==> config.mk <==
export PLATFORM = asap7
export DESIGN_NAME = fft4_input_buffer
export DESIGN_NICKNAME = d
export VERILOG_FILES = /design/src/rtl/fft4_input_buffer.sv
export SDC_FILE = /design/constraint.sdc
export NUM_CORES = 1
export LEC_CHECK = 0
export BUFFER_PORTS_ARGS = -buffer_cell BUFx3_ASAP7_75t_R
export CORE_MARGIN = 2
export CORE_UTILIZATION = 59
export CORNER = BC
export DETAILED_ROUTE_END_ITERATION = 6
export GPL_TIMING_DRIVEN = 0
export HOLD_SLACK_MARGIN = 5.0
export PLACE_DENSITY = 0.85
export SYNTH_ARGS = -nofsm -noshare
export SYNTH_HDL_FRONTEND = slang
export SYNTH_SLANG_ARGS = --single-unit
==> constraint.sdc <==
# times in ps, capacitances in fF
create_clock -name clk -period 280 [get_ports clk]
set_clock_uncertainty 20 [all_clocks]
set_input_delay 28 -clock clk [delete_from_list [all_inputs] [get_ports clk]]
set_output_delay 28 -clock clk [all_outputs]
set_load 1 [all_outputs]
==> src/rtl/fft4_input_buffer.sv <==
// fft4_input_buffer: collects four complex samples x0..x3 arriving in natural order
// and presents them as the two stage-1 butterfly operand pairs (x0,x2) and (x1,x3).
// Optional build macro FFT4_BUF_PINGPONG_EN selects two banks (write one frame while
// the other is being presented); undefined gives a single bank.
module fft4_input_buffer #(
  parameter int unsigned DATAWIDTH = 32
) (
  input  logic                 clk,
  input  logic                 rst_n,
  input  logic [DATAWIDTH-1:0] in_data,
  input  logic                 in_valid,
  input  logic                 in_sop,
  output logic                 in_ready,
  output logic [DATAWIDTH-1:0] pair0_1,
  output logic [DATAWIDTH-1:0] pair0_2,
  output logic [DATAWIDTH-1:0] pair1_1,
  output logic [DATAWIDTH-1:0] pair1_2,
  output logic                 out_valid,
  input  logic                 out_ready,
  output logic                 sop_err
);

`ifdef FFT4_BUF_PINGPONG_EN
  localparam int unsigned NumBanks = 2;
`else
  localparam int unsigned NumBanks = 1;
`endif

  typedef enum logic [1:0] {StEmpty, StFilling, StFull} bank_state_e;
  typedef logic [DATAWIDTH-1:0] sample_t;

  // Slot order inside a bank: 0 = pair0_1, 1 = pair0_2, 2 = pair1_1, 3 = pair1_2,
  // i.e. sample k lands in slot bitrev(k).
  bank_state_e state_q [NumBanks];
  bank_state_e state_d [NumBanks];
  sample_t     slot_q  [NumBanks][4];
  sample_t     slot_d  [NumBanks][4];
  sample_t     pair_q  [4];
  sample_t     pair_d  [4];
  logic [1:0]  wr_idx_q, wr_idx_d;
  logic        wr_ptr_q, wr_ptr_d;
  logic        rd_ptr_q, rd_ptr_d;
  logic        sop_err_q, sop_err_d;
  logic        in_xfer, out_xfer;

  assign in_xfer  = in_valid && in_ready;
  assign out_xfer = out_valid && out_ready;

  // State register: banks, pointers, write index and presented pair registers
  always_ff @(posedge clk or negedge rst_n) begin
    if (!rst_n) begin
      state_q   <= '{default: StEmpty};
      slot_q    <= '{default: '0};
      pair_q    <= '{default: '0};
      wr_idx_q  <= 2'd0;
      wr_ptr_q  <= 1'b0;
      rd_ptr_q  <= 1'b0;
      sop_err_q <= 1'b0;
    end else begin
      state_q   <= state_d;
      slot_q    <= slot_d;
      pair_q    <= pair_d;
      wr_idx_q  <= wr_idx_d;
      wr_ptr_q  <= wr_ptr_d;
      rd_ptr_q  <= rd_ptr_d;
      sop_err_q <= sop_err_d;
    end
  end

  // Next-state: retire the read bank on output transfer, store accepted samples
  always_comb begin
    state_d   = state_q;
    slot_d    = slot_q;
    wr_idx_d  = wr_idx_q;
    wr_ptr_d  = wr_ptr_q;
    rd_ptr_d  = rd_ptr_q;
    sop_err_d = 1'b0;
    pair_d    = pair_q;

    // A FULL read bank is never the write bank in the same cycle, so the two
    // updates below never touch the same bank.
    if (out_xfer) begin
      state_d[rd_ptr_q] = StEmpty;
`ifdef FFT4_BUF_PINGPONG_EN
      rd_ptr_d = ~rd_ptr_q;
`endif
    end

    if (in_xfer) begin
      if (in_sop && (wr_idx_q != 2'd0)) begin
        // Restart: drop the partial frame, this sample becomes x0
        slot_d[wr_ptr_q][0] = in_data;
        wr_idx_d            = 2'd1;
        state_d[wr_ptr_q]   = StFilling;
        sop_err_d           = 1'b1;
      end else begin
        slot_d[wr_ptr_q][{wr_idx_q[0], wr_idx_q[1]}] = in_data;
        wr_idx_d = wr_idx_q + 2'd1;
        if (wr_idx_q == 2'd3) begin
          state_d[wr_ptr_q] = StFull;
`ifdef FFT4_BUF_PINGPONG_EN
          wr_ptr_d = ~wr_ptr_q;
`endif
        end else begin
          state_d[wr_ptr_q] = StFilling;
        end
      end
    end

    // Present whichever bank will be FULL on the read side; otherwise hold
    if (state_d[rd_ptr_d] == StFull) begin
      pair_d = slot_d[rd_ptr_d];
    end
  end

  // Outputs: handshakes derived purely from registered state
  always_comb begin
    in_ready  = (state_q[wr_ptr_q] != StFull);
    out_valid = (state_q[rd_ptr_q] == StFull);
    sop_err   = sop_err_q;
    pair0_1   = pair_q[0];
    pair0_2   = pair_q[1];
    pair1_1   = pair_q[2];
    pair1_2   = pair_q[3];
  end

endmodule

# Word level (Yosys, flattened, before mapping)
# Cells that the tools add are included.
# word_totals
ff_bits,261
input_bits,37
elab_cells,36
out_inout_bits,131
# classes
bitwise,1
n_eq_ne,4
magnitude_cmp,2
n_mux,12
add_sub_neg,1
n_reduce_logical,5
# ops
op,n
two-way mux 128 bit,2
bitwise mux 128 bit,1
demux 32 bit (select 2 bit),1
two-way mux 32 bit,1
two-way mux 2 bit,5
"equality test 2 bit, second input constant",3
logical AND 1 bit,4
">= comparator 3 bit, second input constant",1
"< comparator 3 x 1 -> 1 bit, second input constant",1
NOT 2 -> 3 bit,1
"adder 2 x 1 -> 2 bit, second input constant",1
two-way mux 1 bit,2
"inequality test 2 bit, second input constant",1
nonzero test 2 bit,1

# Logic depth before layout (Yosys ltp)
# Gate-level depths: netlist (run 1).
# depth
depth_word,8
depth_mapped,8
ltp_nobuf,4

# Least setup slack after synthesis (run 1)
# OpenSTA, ideal clock, no wires.
# synth_timing
path_type,register to register
from,register state_q[1] (netlist bit)
to,register pair_q (netlist bit pair0_1[25])
synth_period_minus_slack_ps,216.8
setup_ps,14.7
arrival_ps,182.1
stages_incl_launch_ff,7
path_buffers,2
slack_ps,63.2
path_cell_list,DFFASRHQNx1 -> INVx2 -> AO211x2 -> BUFx2 -> BUFx2 -> OA211x2 -> AO31x2
# synth_between
elab_chain_cells,5
word_cells_on_any_way,8
# synth_rtl
item,line_no,text
start: declaration,34,bank_state_e state_q [NumBanks];
start signal: assignment,60,state_q <= state_d;
equality test 2 bit,119,out_valid = (state_q[rd_ptr_q] == StFull);
logical AND 1 bit,47,assign out_xfer = out_valid && out_ready;
two-way mux 2 bit,82,if (out_xfer) begin
two-way mux 2 bit,89,if (in_xfer) begin
equality test 2 bit,111,if (state_d[rd_ptr_d] == StFull) begin
end signal: assignment,62,pair_q <= pair_d;
end: declaration,38,sample_t pair_q [4];
# Several ways; a longest one is shown, not always the timed one.
# A chain may end at the register's enable or synchronous reset.

# Final worst setup path (run 1)
# Same ends and word-level chain as after synthesis.

==> results_dict.tcl, run 1 <==
set metrics [dict create \
    chipHeight_um 22.2 \
    final_area_um2 248 \
    critical_path.max_fanout 10 \
    netlist_instances 1199 \
    ys_types 27 \
    yosysTopAreaCell "DFFASRHQNx1" \
    setup_viol 0 \
    overflow 0 \
    end_kind "flip-flop" \
    cp.arrival_ps 305 \
    sw_frac_of_total_pct 29.8 \
    clk_latency_ps 76 \
    fin_nets 1906 \
    synthesis.area_um2 194 \
    clk_pin_slew_worst_paths_ps 14 \
    firstDrtPassIters 4 \
    synthMostInstantiatedCell "DFFASRHQNx1" \
    drc 0 \
    grt_pass1_vias 13500 \
    maxCapViolations 0 \
    io_pins 168 \
    ant_nets 0 \
    die_width_um 22.2 \
    hpwl_mm 3.53 \
    drive_above_1_share_pct 50.6 \
    powerDensity_nw_per_um2 26800 \
    grt_max_degree 74 \
    htreeDepth 1 \
    critPathKind "flip-flop to flip-flop" \
    dp.cells 1761 \
    synthArstFlopShare_pct 100 \
    cp.required_ps 322 \
    via_per_inst 7.30 \
    seqPwrFrac_pct 38.1 \
    synth_top_area_share_pct 50.9 \
    cts_setup_buffers 0 \
    min_period_ps 264 \
    num_antenna_cells 0 \
    start_kind "flip-flop" \
    floorplan.rows 66 \
    share_comb_of_total_power_pct 44.3 \
    synth_ff_type "DFFASRHQNx1" \
    synth.area.top_cells "DFFASRHQNx1, AO31x2, OA211x2" \
    p_sw_uw 1980 \
    slew_viol_final 0 \
    status "finished clean" \
    cts_root_buf "BUFx4" \
    setup_tns_ps 0 \
    clockBufferDepth 3 \
    relSlewSlack_pct 10.6 \
    numPortBuffers 167 \
    fin_cells 2022 \
    cts_resized 0 \
    ys_top_cells_by_count "DFFASRHQNx1, INVx1, AND2x2" \
    gp_congestion 0.599 \
    ir_drop_v 0.00638 \
    synth_seq_cells 261 \
    multi_input_area_um2 79.0 \
    final-seq-area_um2 98.9 \
    cts_buffers 30 \
    syn_to_final_growth_pct 27.6 \
    wl_per_cell_um 2.45 \
    cts_tree "built" \
    wirelength_mm 4.95 \
    synth-warning-count 1 \
    rsz0062_at_grt "no" \
    drtIter0Drc 298 \
    placed_area_um2 225 \
    fillers 1403 \
    start_util_pct 60.3 \
    core_um2 322 \
    dieArea_um2 491 \
    tightest_slew_ps 286 \
    finalCritPeriodShare_pct 94.3 \
    ys_seq_area_share_pct 50.9 \
    cts.hold.buffers_added 204 \
    cts_sinks 261 \
    grt_pass1_wl_mm 7.59 \
    max_freq_ghz 3.79 \
    p_clk_share_pct 17.6 \
    hp-class "input port to flip-flop" \
    avgSynthCellArea_um2 0.162 \
    hold_viol_final 0 \
    grt_usage_pct 12.1 \
    intPower_uw 4660 \
    vias 14800 \
    power_leakage_uw 0.121 \
]
power by group through the flow:
stage               Clock [uW]  Combinational (uW)  Sequential (uW)
floorplan                    0                1940             2540
global placement             0                2730             2570
detailed placement           0                2780             2560
CTS                       1170                2940             2530
global route              1220                3070             2560
finish                    1170                2940             2530
registers in the layout, indices dropped and copies added, names as in the netlist:
register	count
pair0_1	32
pair1_1	32
wr_idx_q	2
pair1_2	32
slot_q	128
pair0_2	32
state_q	2
sop_err	1
per-stage QoR:
step | total power (uW) | setup WS (ps) | util [%] | hold WS, ps
floorplan | 4480 | 63.2 | - | -8.90
global placement | 5300 | 0.740 | 69.6 | 17.7
detailed placement | 5340 | 37.7 | 69.9 | 17.9
CTS | 6640 | 21.8 | 76.9 | 5.21
global route | 6850 | 11.0 | 77.0 | 5.33
finish | 6650 | 16.1 | 77.0 | 7.08
worst paths after layout:
check | startpoint | to | slack [ps] | cells after the start
min reg2reg | slot_q[49] | pair1_1[17] | 26 | 2
min | in_data[0] | slot_q[0] | 7 | 6
max | state_q[1] | pair0_1[25] | 16 | 7
max reg2reg | state_q[1] | pair0_1[25] | 16 | 7
min in group asynchronous | rst_n | slot_q[58] | 10 | 7
max in group asynchronous | rst_n | pair1_2[13] | 137 | 6
cell families after synthesis:
| kind of cell | after synthesis | share of synthesized area [%] |
|---|---|---|
| and+or+nand+nor | 302 | 13.8 |
| DFF | 261 | 50.9 |
| other | 1 | 0.0225 |
| AOI/OAI and AO/OA | 363 | 26.8 |
| buffers and inverters | 272 | 8.47 |
area by class of cell:
type                    count  area share (%)
multi-input cells         665            31.8
plain buffers             104            3.66
clock buffers              52            3.07
well taps                 132            1.55
tie cells                 261            4.60
clock inverters             1          0.0411
inverters                 168            2.98
flip-flops and latches    261            39.9
repair buffers            378            12.4
layout by cell type, fill, tap and decap left out, types with 36 or more instances in the layout:
cell type / synthesis / final
AO31x2: 96 / 96
OA21x2: 93 / 93
NAND2x1: 36 / 36
BUFx3: 10 / 176
OA211x2: 97 / 97
AND2x2: 98 / 98
OAI21x1: 64 / 64
OR3x1: 95 / 95
DFFASRHQNx1: 261 / 261
INVx1: 166 / 166
BUFx2: 81 / 302
TIEHIx1: 1 / 261
layer usage:
| metal | global-route usage (%) | wire length (um) | up-vias |
|---|---|---|---|
| M1 | - | - | 5146 |
| M2 | 28.0 | 1540 | 8099 |
| M3 | 25.1 | 2440 | 1341 |
| M4 | 3.68 | 818 | 167 |
| M5 | 2.15 | 149 | 2 |
| M6 | 0 | 3 | 0 |
| M7 | 0 | 0 | - |
critical path, cell delays in order, from the launching register on:
cell,delay (ps)
DFFASRHQNx1,56
INVx2,22
AO211x2,25
BUFx2,27
BUFx2,35
OA211x2,28
AO31x2,18
BUFx2,13
(Power assumes the default switching activity.)
==> run 2: changes to the inputs <==
--- a/config.mk
+++ b/config.mk
@@ -7,12 +7,13 @@
 export LEC_CHECK = 0
 export BUFFER_PORTS_ARGS = -buffer_cell BUFx3_ASAP7_75t_R
 export CORE_MARGIN = 2
-export CORE_UTILIZATION = 59
+export CORE_UTILIZATION = 57
 export CORNER = BC
 export DETAILED_ROUTE_END_ITERATION = 6
 export GPL_TIMING_DRIVEN = 0
 export HOLD_SLACK_MARGIN = 5.0
-export PLACE_DENSITY = 0.85
+export PLACE_DENSITY = 0.82
 export SYNTH_ARGS = -nofsm -noshare
 export SYNTH_HDL_FRONTEND = slang
 export SYNTH_SLANG_ARGS = --single-unit
+export TNS_END_PERCENT = 1
==> results_dict.tcl, run 2 (synthesis gave the netlist of run 1 again) <==
set metrics [dict create \
    core_um2 333 \
    cts_resized 0 \
    io_pins 168 \
    overflow 0 \
    cts_buffers 30 \
    r2r_start "state_q[1]" \
    cp.required_ps 323 \
    floorplan.rows 67 \
    largest_reg_flops 128 \
    ir_drop_v 0.00663 \
    top_register "slot_q" \
    ant_nets 0 \
    num_antenna_cells 0 \
    die_width_um 22.5 \
    wirelength_mm 4.95 \
    crit_start "state_q[1]" \
    fin_cells 2024 \
    critPathKind "flip-flop to flip-flop" \
    syn_to_final_growth_pct 28.1 \
    seqPwrFrac_pct 37.5 \
    dieArea_um2 505 \
    wl_per_cell_um 2.45 \
    layout_common_cells "BUFx2, DFFASRHQNx1, TIEHIx1" \
    share_comb_of_total_power_pct 43.5 \
    tightest_slew_ps 201 \
    drtIter0Drc 382 \
    clockBufferDepth 3 \
    critical_path.max_fanout 10 \
    setup_viol 0 \
    hold_viol_final 0 \
    hp-class "input port to async pin" \
    end_kind "flip-flop" \
    hpwl_mm 3.53 \
    htreeDepth 1 \
    fillers 1497 \
    p_sw_uw 1990 \
    maxCapViolations 0 \
    min_period_ps 268 \
    slew_viol_final 0 \
    numPortBuffers 167 \
    cts_tree "built" \
    clk_latency_ps 76 \
    grt_pass1_vias 13400 \
    finalCritPeriodShare_pct 95.6 \
    drive_above_1_share_pct 50.6 \
    final_common_cell "BUFx2" \
    r2r_end "pair0_1[25]" \
    clk_pin_slew_worst_paths_ps 12 \
    chipHeight_um 22.5 \
    p_clk_share_pct 19.0 \
    start_kind "flip-flop" \
    status "finished clean" \
    reg2reg_depth 7 \
    max_freq_ghz 3.74 \
    vias 14700 \
    fin_nets 1907 \
    grt_usage_pct 11.5 \
    cts_root_buf "BUFx4" \
    fin_util_pct 74.8 \
    via_per_inst 7.26 \
    relSlewSlack_pct 37.3 \
    start_util_pct 58.4 \
    cts_sinks 261 \
    rsz0062_at_grt "no" \
    powerDensity_nw_per_um2 27100 \
    intPower_uw 4760 \
    sw_frac_of_total_pct 29.5 \
    cp.arrival_ps 311 \
    firstDrtPassIters 4 \
    gp_congestion 0.601 \
    r2r_slack_ps 12 \
    grt_pass1_wl_mm 7.53 \
    grt_max_degree 87 \
    drc 0 \
    dp.cells 1763 \
    power_leakage_uw 0.122 \
]
run 2: changes by cell type in the layout (fill, tap and decap cells not counted), sizes merged:
cell	delta
BUF	-1
INV	+1
run 2: power by group through the flow:
stage               logic (uW)  clock network (uW)  registers, uW
CTS                       2940                1280           2530
floorplan                 1940                   0           2540
detailed placement        2770                   0           2560
global route              3070                1330           2560
global placement          2740                   0           2570
finish                    2940                1280           2530
run 2: worst max path at each step:
stage          slack, ps     endpoint
3_3_place_gp          -1   pair1_2[6]
5_1_grt                9  pair0_1[29]
2_1_floorplan         63  pair0_1[25]
4_1_cts               18  pair0_1[29]
6_report              12  pair0_1[25]
3_5_place_dp          33  pair0_1[29]
run 2: repair_timing:
item	4_1_cts	5_1_grt
endpoints found under the hold margin	372	2
hold buffers	208	1
setup buffers	0	0
run 2: layout make-up:
| type | instances | area, um2 | share of cell area (%) |
|---|---|---|---|
| sequential | 261 | 98.9 | 39.7 |
| timing repair buffer | 379 | 30.8 | 12.4 |
| tie | 261 | 11.4 | 4.58 |
| multi-input combinational | 665 | 79.0 | 31.7 |
| inverter | 168 | 7.39 | 2.97 |
| buffer | 104 | 9.08 | 3.65 |
| clock inverter | 2 | 0.175 | 0.0703 |
| tap | 134 | 3.91 | 1.57 |
| clock buffer | 50 | 8.33 | 3.34 |
run 2: critical path: stages, from the launching register on:
cell and delay (ps):
DFFASRHQNx1 58, INVx2 23, AO211x2 24, BUFx2 26, BUFx2 35, OA211x2 29
AO31x2 18, BUFx2 13
run 2: through the flow:
stage	power (uW)	setup slack [ps]	hold slack, ps	setup TNS [ps]	instance area [um2]
6_report	6750	12.4	6.52	0	249
5_1_grt	6950	9.25	5.32	0	249
4_1_cts	6750	18.1	5.14	0	249
3_5_place_dp	5330	33.3	12.6	0	225
3_3_place_gp	5300	-1.06	17.5	-9.95	224
2_1_floorplan	4480	63.2	-8.90	0	206
run 2: metal layers:
metal	up-vias	routed length, um	track usage, %
M2	8113	1530	25.7
M6	0	0	0
M3	1268	2440	24.0
M7	-	0	0
M4	157	817	4.37
M5	2	157	2.19
M1	5147	-	-
==> run 3: changes to the inputs <==
--- a/config.mk
+++ b/config.mk
@@ -6,13 +6,16 @@
 export NUM_CORES = 1
 export LEC_CHECK = 0
 export BUFFER_PORTS_ARGS = -buffer_cell BUFx3_ASAP7_75t_R
+export CELL_PAD_IN_SITES_DETAIL_PLACEMENT = 0
+export CELL_PAD_IN_SITES_GLOBAL_PLACEMENT = 1
 export CORE_MARGIN = 2
-export CORE_UTILIZATION = 57
+export CORE_UTILIZATION = 49
 export CORNER = BC
+export CTS_CLUSTER_DIAMETER = 50
 export DETAILED_ROUTE_END_ITERATION = 6
 export GPL_TIMING_DRIVEN = 0
 export HOLD_SLACK_MARGIN = 5.0
-export PLACE_DENSITY = 0.82
+export PLACE_DENSITY = 0.85
 export SYNTH_ARGS = -nofsm -noshare
 export SYNTH_HDL_FRONTEND = slang
 export SYNTH_SLANG_ARGS = --single-unit
==> results_dict.tcl, run 3 (synthesis gave the netlist of run 1 again) <==
set metrics [dict create \
    p_total_uw 6790 \
    fillers 1993 \
    drive_above_1_share_pct 50.9 \
    grt_usage_pct 10.2 \
    gp_congestion 0.578 \
    via_per_inst 7.09 \
    num_antenna_cells 0 \
    setup_viol 0 \
    final_area_um2 250 \
    tightest_slew_ps 200 \
    syn_to_final_growth_pct 28.8 \
    grt_pass1_wl_mm 7.45 \
    relSlewSlack_pct 37.5 \
    wirelength_mm 4.93 \
    cts_buffers 30 \
    cp.arrival_ps 308 \
    cts_sinks 261 \
    dp.cells 1775 \
    grt_max_degree 93 \
    fin_nets 1915 \
    cts.hold.buffers_added 215 \
    firstDrtPassIters 4 \
    power_leakage_uw 0.123 \
    die_width_um 23.9 \
    maxCapViolations 0 \
    clk_pin_slew_worst_paths_ps 13 \
    cts_tree "built" \
    dieArea_um2 572 \
    critPathKind "flip-flop to flip-flop" \
    largest_reg_flops 128 \
    clockBufferDepth 3 \
    clk_latency_ps 77 \
    numPortBuffers 167 \
    end_kind "flip-flop" \
    max_freq_ghz 3.78 \
    cp.required_ps 324 \
    rsz0062_at_grt "no" \
    slew_viol_final 0 \
    hp-class "input port to flip-flop" \
    setup_slack_ps 15.7 \
    ant_nets 0 \
    final_common_cell "BUFx2" \
    placed_area_um2 226 \
    hpwl_mm 3.58 \
    cts_setup_buffers 0 \
    fin_util_pct 64.1 \
    wl_per_cell_um 2.41 \
    htreeDepth 1 \
    start_util_pct 49.8 \
    top_register "slot_q" \
    drtIter0Drc 320 \
    powerDensity_nw_per_um2 27100 \
    start_kind "flip-flop" \
    vias 14500 \
    hold_viol_final 0 \
    overflow 0 \
    io_pins 168 \
    cts_resized 0 \
    fin_cells 2048 \
    drc 0 \
    layout_common_cells "BUFx2, DFFASRHQNx1, TIEHIx1" \
    grt_pass1_vias 13200 \
    critical_path.max_fanout 10 \
    ir_drop_v 0.00699 \
    floorplan.rows 73 \
    cts_root_buf "BUFx4" \
    dp_slack_ps 34.8 \
    min_period_ps 264 \
    finalCritPeriodShare_pct 94.4 \
    status "finished clean" \
    chipHeight_um 23.9 \
    core_um2 391 \
]
==> run 3: changes by cell type in the layout (fill, tap and decap cells not counted) <==
cell	change
BUFx2	+11
INVx5	-1
BUFx5	-1
BUFx6f	+1
BUFx8	+2
==> run 3: power by group <==
group	total, uW	internal, uW	switching, uW
Clock	1330	815	514
Sequential	2530	2300	226
Combinational	2930	1690	1240
Total	6790	4800	1980
==> run 3: metal layers <==
metal	GRT usage, %	wire, um
M2	24.3	1760
M3	20.7	2360
M4	2.99	657
M5	2.04	158
M6	0	0
M7	0	0
==> run 3: final cells by class <==
| type | count | area [um2] | share of cell area, % |
|---|---|---|---|
| Clock buffer | 55 | 8.89 | 3.55 |
| Inverter | 168 | 7.39 | 2.95 |
| Buffer | 104 | 9.08 | 3.63 |
| Sequential cell | 261 | 98.9 | 39.5 |
| Multi-Input combinational cell | 665 | 79.0 | 31.5 |
| Clock inverter | 1 | 0.0729 | 0.0291 |
| Tie cell | 261 | 11.4 | 4.56 |
| Timing Repair Buffer | 387 | 31.4 | 12.6 |
| Tap cell | 146 | 4.26 | 1.70 |
==> run 3: worst max-delay path: stages (launching register included) <==
cell and delay [ps]:
DFFASRHQNx1 56, INVx2 22, AO211x2 24, BUFx2 26, BUFx2 35, OA211x2 29
AO31x2 18, BUFx2 13
==> run 3: path summary, 6_finish.rpt <==
| path | depth (start not counted) | endpoint | startpoint | slack, ps |
|---|---|---|---|---|
| min in group asynchronous | 7 | pair1_2[29] | rst_n | 14 |
| worst max-delay path | 7 | pair0_1[27] | state_q[1] | 16 |
| worst min register to register | 2 | pair0_2[16] | slot_q[80] | 24 |
| worst max register to register | 7 | pair0_1[27] | state_q[1] | 16 |
| max in group asynchronous | 9 | slot_q[68] | rst_n | 51 |
| worst min-delay path | 8 | wr_idx_q[1] | in_sop | 12 |
==> run 3: stage by stage <==
| step | setup TNS, ps | hold slack [ps] |
|---|---|---|
| final | 0 | 12.3 |
| after global routing | 0 | 8.78 |
| after CTS | 0 | 5.08 |
| after detailed placement | 0 | 8.68 |
| after global placement | -837 | 18.0 |
| after floorplan | 0 | -8.90 |
